--- src/rtl/sin_phase_sequencer.sv ---
// rtl/sin_phase_sequencer.sv - phase-accumulator sequencer driving a quarter-wave sine ROM
// Folds phase into quadrant/index, reads the ROM, and rebuilds a signed full-wave sample.
module sin_phase_sequencer #(
  parameter int NBIT_FREQ  = 7,
  parameter int NBIT_PHASE = 12,
  parameter int NBIT_AMPL  = 6
) (
  input  logic                 clk,
  input  logic                 rst,
  input  logic                 start,
  input  logic                 stop,
  input  logic [NBIT_FREQ-1:0] freq,
  input  logic                 sample_tick,
  output logic                 busy,
  output logic                 rom_en,
  output logic [5:0]           rom_addr,
  input  logic [NBIT_AMPL-1:0] rom_data,
  output logic [6:0]           sample,
  output logic                 sample_valid
);

  typedef enum logic [1:0] {IDLE, RUN, DRAIN} state_t;

  state_t                 state, state_next;
  logic [NBIT_PHASE-1:0]  phase, phase_next;
  logic [NBIT_FREQ-1:0]   freq_q, freq_q_next;
  logic [NBIT_PHASE:0]    sum;
  logic                   issue;
  logic [1:0]             quad;
  logic [4:0]             idx;
  logic [4:0]             addr;
  logic                   neg_rd;
  logic                   neg_data;
  logic                   rd_valid;
  logic [6:0]             mag;
  logic                   unused_rom_bits;

  assign sum  = {1'b0, phase} + (NBIT_PHASE+1)'(freq_q);
  assign quad = phase[NBIT_PHASE-1 -: 2];
  assign idx  = phase[NBIT_PHASE-3 -: 5];
  // Odd quadrants walk the quarter table backwards: 31-i is the bitwise inverse.
  assign addr = quad[0] ? ~idx : idx;
  assign mag  = {2'b00, rom_data[4:0]};
  assign unused_rom_bits = ^rom_data[NBIT_AMPL-1:5];

  always_comb begin
    state_next  = state;
    phase_next  = phase;
    freq_q_next = freq_q;
    issue       = 1'b0;
    case (state)
      IDLE: begin
        if (start && (freq != '0) && !stop) begin
          state_next  = RUN;
          freq_q_next = freq;
          phase_next  = '0;
        end
      end
      RUN: begin
        if (sample_tick) begin
          issue      = 1'b1;
          phase_next = sum[NBIT_PHASE-1:0];
        end
        if (stop) state_next = DRAIN;
      end
      DRAIN: begin
        // The wrapping tick is the zero crossing: stop there without a read.
        if (sample_tick) begin
          if (sum[NBIT_PHASE]) begin
            phase_next = '0;
            state_next = IDLE;
          end else begin
            issue      = 1'b1;
            phase_next = sum[NBIT_PHASE-1:0];
          end
        end
      end
      default: state_next = IDLE;
    endcase
  end

  always_ff @(posedge clk) begin
    if (rst) begin
      state        <= IDLE;
      phase        <= '0;
      freq_q       <= '0;
      busy         <= 1'b0;
      rom_en       <= 1'b0;
      rom_addr     <= '0;
      neg_rd       <= 1'b0;
      neg_data     <= 1'b0;
      rd_valid     <= 1'b0;
      sample       <= '0;
      sample_valid <= 1'b0;
    end else begin
      state        <= state_next;
      phase        <= phase_next;
      freq_q       <= freq_q_next;
      busy         <= (state_next != IDLE);
      rom_en       <= issue;
      if (issue) begin
        rom_addr <= {1'b0, addr};
        neg_rd   <= quad[1];
      end
      rd_valid     <= rom_en;
      neg_data     <= neg_rd;
      sample_valid <= rd_valid;
      if (rd_valid) sample <= neg_data ? (7'd0 - mag) : mag;
    end
  end

endmodule

--- config.mk ---
export PLATFORM = ihp-sg13g2
export DESIGN_NAME = sin_phase_sequencer
export DESIGN_NICKNAME = d
export VERILOG_FILES = /design/src/rtl/sin_phase_sequencer.sv
export SDC_FILE = /design/constraint.sdc
export NUM_CORES = 1
export LEC_CHECK = 0
export BUFFER_PORTS_ARGS = -buffer_cell sg13g2_buf_2
export CAP_MARGIN = 20
export CORE_MARGIN = 17
export CORE_UTILIZATION = 35
export DETAILED_ROUTE_END_ITERATION = 12
export MAX_ROUTING_LAYER = Metal4
export PLACE_DENSITY = 0.61
export SLEW_MARGIN = 20
export SYNTH_ARGS = -nofsm -noshare
export SYNTH_HDL_FRONTEND = slang
export SYNTH_SLANG_ARGS = --single-unit
--- constraint.sdc ---
create_clock -name clk -period 2.9 [get_ports clk]
set_clock_uncertainty 0.2 [all_clocks]
set_input_delay 0.435 -clock clk [delete_from_list [all_inputs] [get_ports clk]]
set_output_delay 0.435 -clock clk [all_outputs]
set_load 0.02 [all_outputs]
==> reports/metrics.cfg, run 1 <==
[yosys]
yosysWarnings = 1
ys_seq_elements = 38
synthMuxAreaShare_pct = 3.16
synth-xor-area-share_pct = 6.14
synthSimpleGateAreaFrac_pct = 28.6
synth_comb_area_leader = simple AND/OR/NAND/NOR gates
syn_inst = 261
synth_compound_area_share_pct = 11.6
yosysSeqAreaShare_pct = 46.3
ys.flop_type = dfrbpq_1
synth_cell_types = 32
mappedNetlistArea_sq_um = 4020
avgSynthCellArea_sq_um = 15.4

[global_route]
overflow = 0
grt_pass1_vias = 1963
track_usage_pct = 6.99
grt_max_degree = 9
grt_pass1_wl_microns = 11200
antenna_found_initial = 0

[finish]
final_nets = 358
diodes = 0
fillCellCount = 692
fin_cells = 340
finalCoreUtilization_pct = 43.2
drive_above_1_share_pct = 13.5
syn2layout_area_growth_pct = 17.0

[clocking]
root_buffer = buf_4
post_cts_resized = 0
cts_tree = done
cts_setup_buffers = 0
cts_sinks = 38
path_clk_slew_ns = 0.04
cts_hold_buf = 0
clk_latency_ns = 0.22
cts_buffers = 9
clockBufferDepth = 2
cts_htree_levels = 3

[sta]
final.setup.tns_ns = 0
timing.final.hold_violations = 0
fin_crit_ns = 2.07
fmaxAchievable_mhz = 484
drv_fanout = 0
fin_crit_sh_pct = 71.2
slew_headroom_pct = 83.1
slew_violations = 0
worst_slew_pin_slew_ns = 0.423
setup_viol = 0
rsz0062_at_grt = false

[routing]
firstDrtPassIters = 4
wl_microns = 6820
drc = 0
wl_per_cell_microns = 20.1
wl_metal2_microns = 3780
via_per_inst = 5.47
drt_iter0_drc = 167
metal3_length_microns = 3010
vias = 1861
wl_metal4_microns = 34
ant_nets = 0

[min_path]
hold_class = reg2reg

[floorplanning]
n_tap_cell = 0
die_x_microns = 141
die_y_microns = 141
rows = 27
core_area_sq_um = 10900
pin_count = 34
start_util_pct = 37.0
dieArea_sq_um = 19900

[power_and_ir_drop]
peakVddDrop_mv = 1.99
internal-power_w = 0.000864
sequentialPowerShare_pct = 70.5
powerDensity_nw_per_um2 = 220
swShare_pct = 16.4
p_sw_w = 0.000169
power.clock.fraction_pct = 22.7
leakagePower_nw = 398
combPwrFrac_pct = 6.8

[critical_path]
critPathTopFamily = compound AO/OA/AOI/OAI gates
path_buf_inv = 0
setup.worst_path.end_class = register
worstPathArrival_ns = 1.97
critPathMaxFanout = 7
cp_cell_sequence = a22oi_1 > o21ai_1 > a221oi_1 > or3_2 > nand3_1 > mux2_1
cp_slowest_cell = nand3_1
start_kind = register
crit_required_ns = 2.80
crit_type = reg2reg
slowest_delay_ns = 0.37

[status]
status = finished, final reports clean

[placed_design]
dp_cells = 329
port_buffers = 31
dpl.hpwl_microns = 5280
place.gp.congestion = 0.583

[job]
max_cap_viol_count = 0

==> Yosys cell counts, drive strengths merged, types with 3 or more instances <==
cell type	number	area, sq um
dfrbpq	38	1860
nand2	29	210
nor2	22	160
a21oi	21	191
o21ai	16	145
nor2b	14	127
xnor2	13	189
buf	12	98.0
or2	11	103
inv	10	54.4
nand3	10	90.7
nor4	10	120
mux2	7	127
nor3	7	63.5
a221oi	6	87.1
and2	6	54.4
or3	6	79.8
nand2b	5	45.4
nand4	5	54.4
xor2	4	58.1
a22oi	3	32.5
==> power by group through the flow <==
stage	registers [W]	clock network, W	logic, W
6_report	0.000728	0.000235	0.0000698
5_1_grt	0.000729	0.000270	0.0000785
4_1_cts	0.000728	0.000246	0.0000692
3_5_place_dp	0.000737	0	0.0000687
3_3_place_gp	0.000737	0	0.0000683
2_1_floorplan	0.000737	0	0.0000458
==> final timing paths <==
kind                  start           to  slack [ns]  cells after the start
hold reg to reg      rom_en     rd_valid        0.07                      1
setup / recovery  freq_q[1]  rom_addr[3]        0.83                      6
setup reg to reg  freq_q[1]  rom_addr[3]        0.83                      6
hold / removal       rom_en     rd_valid        0.07                      1
==> cells by family (layout without fill, tap and decap cells) <==
| logic type | Yosys count | after routing |
|---|---|---|
| AO/OA/AOI/OAI | 47 | 47 |
| XOR/XNOR | 17 | 17 |
| buffers and inverters | 22 | 64 |
| flip-flops | 38 | 38 |
| multiplexers | 7 | 7 |
| other | 2 | 39 |
| AND/OR/NAND/NOR | 128 | 128 |
==> layer usage <==
metal | vias to the layer above | global-route usage (%) | part of all wire, %
Metal1 | 1045 | - | -
Metal2 | 806 | 12.5 | 55
Metal3 | 10 | 8.11 | 44
Metal4 | 0 | 0 | 0.50
Metal5 | - | - | 0
==> flip-flops by register name, indices dropped and copies added (netlist names) <==
signal	flops
neg_rd	1
sample	6
busy	1
sample_valid	1
freq_q	7
rd_valid	1
neg_data	1
state	2
rom_en	1
phase	12
rom_addr	5
==> stage by stage <==
step	total power, W	cell area (sq um)	setup WS [ns]	hold WS, ns
6_report	0.00103	4700	0.834	0.0741
2_1_floorplan	0.000783	4290	1.13	0.0559
3_5_place_dp	0.000806	4560	0.720	0.0671
4_1_cts	0.00104	4700	0.835	0.0769
5_1_grt	0.00108	4700	0.612	0.0947
3_3_place_gp	0.000805	4560	0.737	0.0593
==> area by class of cell <==
type	instances	area, sq um	area share [%]
multi-input combinational	199	1990	42.3
clock inverter	2	10.9	0.232
inverter	10	54.4	1.16
timing repair buffer	43	370	7.87
sequential	38	1860	39.6
tie	39	283	6.02
clock buffer	9	131	2.78
==> cells in the final DEF (no fill, tap or decap), types with 7 or more instances in the layout <==
master / n
a21oi_1: 21
nor4_1: 9
xnor2_1: 13
buf_1: 11
tiehi: 38
buf_4: 9
nand2_1: 29
inv_1: 12
nor2b_1: 14
mux2_1: 7
nor2_1: 22
dfrbpq_1: 38
buf_2: 32
or2_1: 9
nand3_1: 10
nor3_1: 7
o21ai_1: 16
Note: power is estimated with default switching activity, not from simulation.
==> inputs of run 2 (changes only) <==
Clock period 2.9 ns to 2 ns, I/O delays scaled along.
==> run 2 against run 1 <==
Combinational power increased by 49%. Cell area up 1.1%. Via count grew 1.5%. Worst hold slack got worse by 0.022 ns. Register-to-register slack worse by 0.64 ns. Sequential power is 46% higher. Critical path depth grew 1.
==> reports/metrics.cfg, run 2 (synthesized netlist as in run 1, its figures left out) <==
[status]
status = finished, final reports clean

[routing]
metal3_length_microns = 3010
vias = 1888
wl_metal2_microns = 3760
wl_microns = 6940
wl_metal4_microns = 169
drc = 0
via_per_inst = 5.44
wl_per_cell_microns = 20.0
firstDrtPassIters = 4
ant_nets = 0
drt_iter0_drc = 114
top_layer = Metal4

[critical_path]
worstPathArrival_ns = 1.71
crit_required_ns = 1.91
setup.worst_path.end_class = register
start_kind = register
crit_type = reg2reg
critPathMaxFanout = 7

[sta]
worst_slew_pin_slew_ns = 0.327
drv_fanout = 0
fin_crit_ns = 1.81
slew_violations = 0
slew_headroom_pct = 87.0
fin_crit_sh_pct = 90.3
holdWs_ns = 0.0523
rsz0062_at_grt = false
fmaxAchievable_mhz = 554
final.setup.tns_ns = 0
setup_viol = 0
timing.final.hold_violations = 0

[min_path]
hold_class = in2reg

[job]
max_cap_viol_count = 0

[clocking]
root_buffer = buf_4
cts_hold_buf = 0
clockBufferDepth = 2
path_clk_slew_ns = 0.04
clk_latency_ns = 0.22
cts_htree_levels = 3
cts_sinks = 38
cts_tree = done
cts_buffers = 9
post_cts_resized = 0

[finish]
fillCellCount = 701
final_nets = 365
largest_register = phase
most-common-layout-cells = dfrbpq_1, tiehi, buf_2
drive_above_1_share_pct = 13.5
diodes = 0
syn2layout_area_growth_pct = 18.3
reg_top3 = phase x12, freq_q x7, sample x6
largest_reg_flops = 12

[global_route]
grt_max_degree = 9
overflow = 0
grt_pass1_vias = 1923
antenna_found_initial = 0
track_usage_pct = 7.09
grt_pass1_wl_microns = 11400

[placed_design]
dpl.hpwl_microns = 5420
place.gp.congestion = 0.595
port_buffers = 31

[power_and_ir_drop]
p_sw_w = 0.000245
sequentialPowerShare_pct = 70.4
internal-power_w = 0.00125
swShare_pct = 16.4
leakagePower_nw = 394
peakVddDrop_mv = 3.70
powerDensity_nw_per_um2 = 316
power_w = 0.00150
combPwrFrac_pct = 7.0
power.clock.fraction_pct = 22.6

[floorplanning]
die_y_microns = 141
die_x_microns = 141
rows = 27
pin_count = 34
start_util_pct = 37.0
n_tap_cell = 0
core_area_sq_um = 10900
dieArea_sq_um = 19900

## run 2: final cells by class
type,instances,area [sq um],area share [%]
clock buffers,9,131,2.75
clock inverters,2,10.9,0.229
multi-input cells,199,1990,41.9
inverters,10,54.4,1.15
flip-flops and latches,38,1860,39.2
repair buffers,50,423,8.89
tie cells,39,283,5.95
## run 2: final timing paths
path	startpoint	to	slack, ns	cells after the start
max	freq_q[1]	rom_addr[3]	0.19	7
min	freq[2]	freq_q[2]	0.05	3
max reg2reg	freq_q[1]	rom_addr[3]	0.19	7
min reg2reg	rom_en	rd_valid	0.07	1
## run 2: per-stage QoR
step | worst slack (ns) | area [sq um] | cells | utilization (%)
2_1_floorplan | 0.364 | 4290 | 298 | -
3_3_place_gp | 0.208 | 4600 | 335 | 42.3
3_5_place_dp | 0.160 | 4600 | 335 | 42.3
4_1_cts | 0.138 | 4750 | 346 | 43.6
5_1_grt | 0.0113 | 4750 | 347 | 43.7
6_report | 0.195 | 4750 | 347 | 43.7
## run 2: timing repair
| item | CTS | global route |
|---|---|---|
| setup buffers | 0 | 1 |
| setup endpoints to repair | 0 | 6 |
| endpoints found under the hold margin | 0 | 0 |
## run 2: worst max-delay path, stage by stage (launching register included)
cell and delay [ns]:
dfrbpq_1 0.24, a22oi_1 0.15, o21ai_1 0.23, a221oi_1 0.16, or3_2 0.24, nand3_1 0.07
buf_1 0.19, mux2_1 0.21
## run 2: power by group through the flow
stage / Clock [W] / Sequential (W) / Combinational [W]
2_1_floorplan: 0 / 0.00107 / 0.0000664
3_3_place_gp: 0 / 0.00107 / 0.000102
3_5_place_dp: 0 / 0.00107 / 0.000104
4_1_cts: 0.000363 / 0.00106 / 0.000105
5_1_grt: 0.000392 / 0.00106 / 0.000119
6_report: 0.000339 / 0.00106 / 0.000104
## run 2: per-layer routing
metal | up-vias | track usage, %
Metal1 | 1058 | -
Metal4 | 0 | 0.117
Metal5 | - | -
Metal3 | 29 | 8.11
Metal2 | 801 | 12.7
==> inputs of run 3 (changes only) <==
Settings changed: REMOVE_ABC_BUFFERS set to 1, SLEW_MARGIN 20 to unset.
==> run 3 against run 2 <==
Flip-flop and latch count is the same. Sequential power about the same. Utilization fell by 0.15 points. Combinational power about the same. Largest power group unchanged. Fmax grew 3.0%. Cell count down 0.58%. Via count is 2.0% higher. Register-to-register slack improved by 0.05 ns.
==> reports/metrics.cfg, run 3 (synthesized netlist as in run 1, its figures left out) <==
[floorplanning]
start_util_pct = 37.0
pin_count = 34
rows = 27
core_area_sq_um = 10900
n_tap_cell = 0
die_x_microns = 141
dieArea_sq_um = 19900
die_y_microns = 141

[finish]
largest_register = phase
diodes = 0
multi_input_area_sq_um = 1990
fin_area_sq_um = 4740
syn2layout_area_growth_pct = 17.9
largest_reg_flops = 12
fillCellCount = 697
final_nets = 363
most-common-layout-cells = dfrbpq_1, tiehi, buf_2
layout.area.seq_sq_um = 1860
finalCoreUtilization_pct = 43.6
drive_above_1_share_pct = 13.3
reg_top3 = phase x12, freq_q x7, sample x6

[routing]
via_per_inst = 5.58
firstDrtPassIters = 4
drc = 0
ant_nets = 0
wl_per_cell_microns = 19.9
vias = 1926
drt_iter0_drc = 80
wl_microns = 6870

[clocking]
post_cts_resized = 0
cts_tree = done
cts_setup_buffers = 0
cts_sinks = 38
cts_hold_buf = 0
cts_htree_levels = 3
root_buffer = buf_4
cts_buffers = 9
path_clk_slew_ns = 0.04
clockBufferDepth = 2
clk_latency_ns = 0.22

[critical_path]
crit_required_ns = 1.90
reg2reg_slack_ns = 0.25
start_kind = register
cp_slowest_cell = a221oi_1
rr_startpoint = freq_q[1]
slowest_delay_ns = 0.28
setup.worst_path.end_class = register
critPathLaunch = freq_q[1]
ff2ff_path_depth = 7
critPathMaxFanout = 7
cp_cell_sequence = a22oi_1 > o21ai_1 > a221oi_1 > or3_2 > nand3_1 > buf_2 > mux2_1
crit_type = reg2reg
reg2reg_to = rom_addr[1]
endpoint = rom_addr[1]
worstPathArrival_ns = 1.66

[sta]
fin_crit_sh_pct = 87.7
fmaxAchievable_mhz = 570
timing.final.hold_violations = 0
slew_violations = 0
rsz0062_at_grt = false
worst_slew_pin_slew_ns = 0.348
drv_fanout = 0
setup_viol = 0
final.setup.tns_ns = 0
slew_headroom_pct = 86.1
fin_crit_ns = 1.75

[placed_design]
port_buffers = 31
dpl.hpwl_microns = 5430
placedInstanceArea_sq_um = 4600
place.gp.congestion = 0.596

[global_route]
grt_max_degree = 9
track_usage_pct = 7.07
grt_pass1_vias = 2017
grt_pass1_wl_microns = 11500
overflow = 0
antenna_found_initial = 0

[power_and_ir_drop]
peakVddDrop_mv = 3.78
power_w = 0.00150
powerDensity_nw_per_um2 = 317
leakagePower_nw = 395

[job]
max_cap_viol_count = 0

[status]
status = finished, final reports clean

[min_path]
hold_class = in2reg

-- run 3: cell count changes in the layout (fill, tap and decap cells not counted) --
cell	previous run	this run
buf_1	17	16
buf_2	33	32
-- run 3: where the power goes --
part	switching [W]	internal (W)
clock network	0.000173	0.000168
registers	0.0000107	0.00105
logic	0.0000624	0.0000397
total	0.000246	0.00125
-- run 3: stage by stage --
| step | std cells | hold WS (ns) | setup slack [ns] |
|---|---|---|---|
| final | 345 | 0.0508 | 0.246 |
| after global placement | 334 | 0.0616 | 0.287 |
| after global routing | 345 | 0.0332 | 0.0671 |
| after detailed placement | 334 | 0.0674 | 0.267 |
| after floorplan | 286 | 0.0526 | 0.256 |
| after CTS | 345 | 0.0429 | 0.249 |
-- run 3: area by class of cell --
type | count | share of cell area, %
Inverter | 10 | 1.15
Clock buffer | 9 | 2.76
Multi-Input combinational cell | 199 | 42.0
Clock inverter | 2 | 0.230
Sequential cell | 38 | 39.3
Timing Repair Buffer | 48 | 8.58
Tie cell | 39 | 5.97
-- run 3: critical path, delay by kind of cell, from the launching register on --
kind / cells / cell delay [ns]
multiplexers: 1 / 0.16
AO/OA/AOI/OAI: 3 / 0.62
AND/OR/NAND/NOR: 2 / 0.29
buffers and inverters: 1 / 0.14
flip-flops: 1 / 0.23
-- run 3: worst min-delay path by stage --
stage | to | slack (ns) | from | cells after the start
3_5_place_dp | rd_valid | 0.07 | rom_en | 1
6_report | state[0] | 0.05 | rst | 2
3_3_place_gp | rd_valid | 0.06 | rom_en | 1
4_1_cts | freq_q[2] | 0.04 | freq[2] | 3
5_1_grt | freq_q[2] | 0.03 | freq[2] | 3
2_1_floorplan | neg_data | 0.05 | neg_rd | 1
-- run 3: per-layer routing --
metal   wire length, microns  track usage (%)  up-vias
Metal5                     0                -        -
Metal4                   138                0        0
Metal3                  3300             8.54       38
Metal2                  3440             12.2      833
Metal1                     -                -     1055
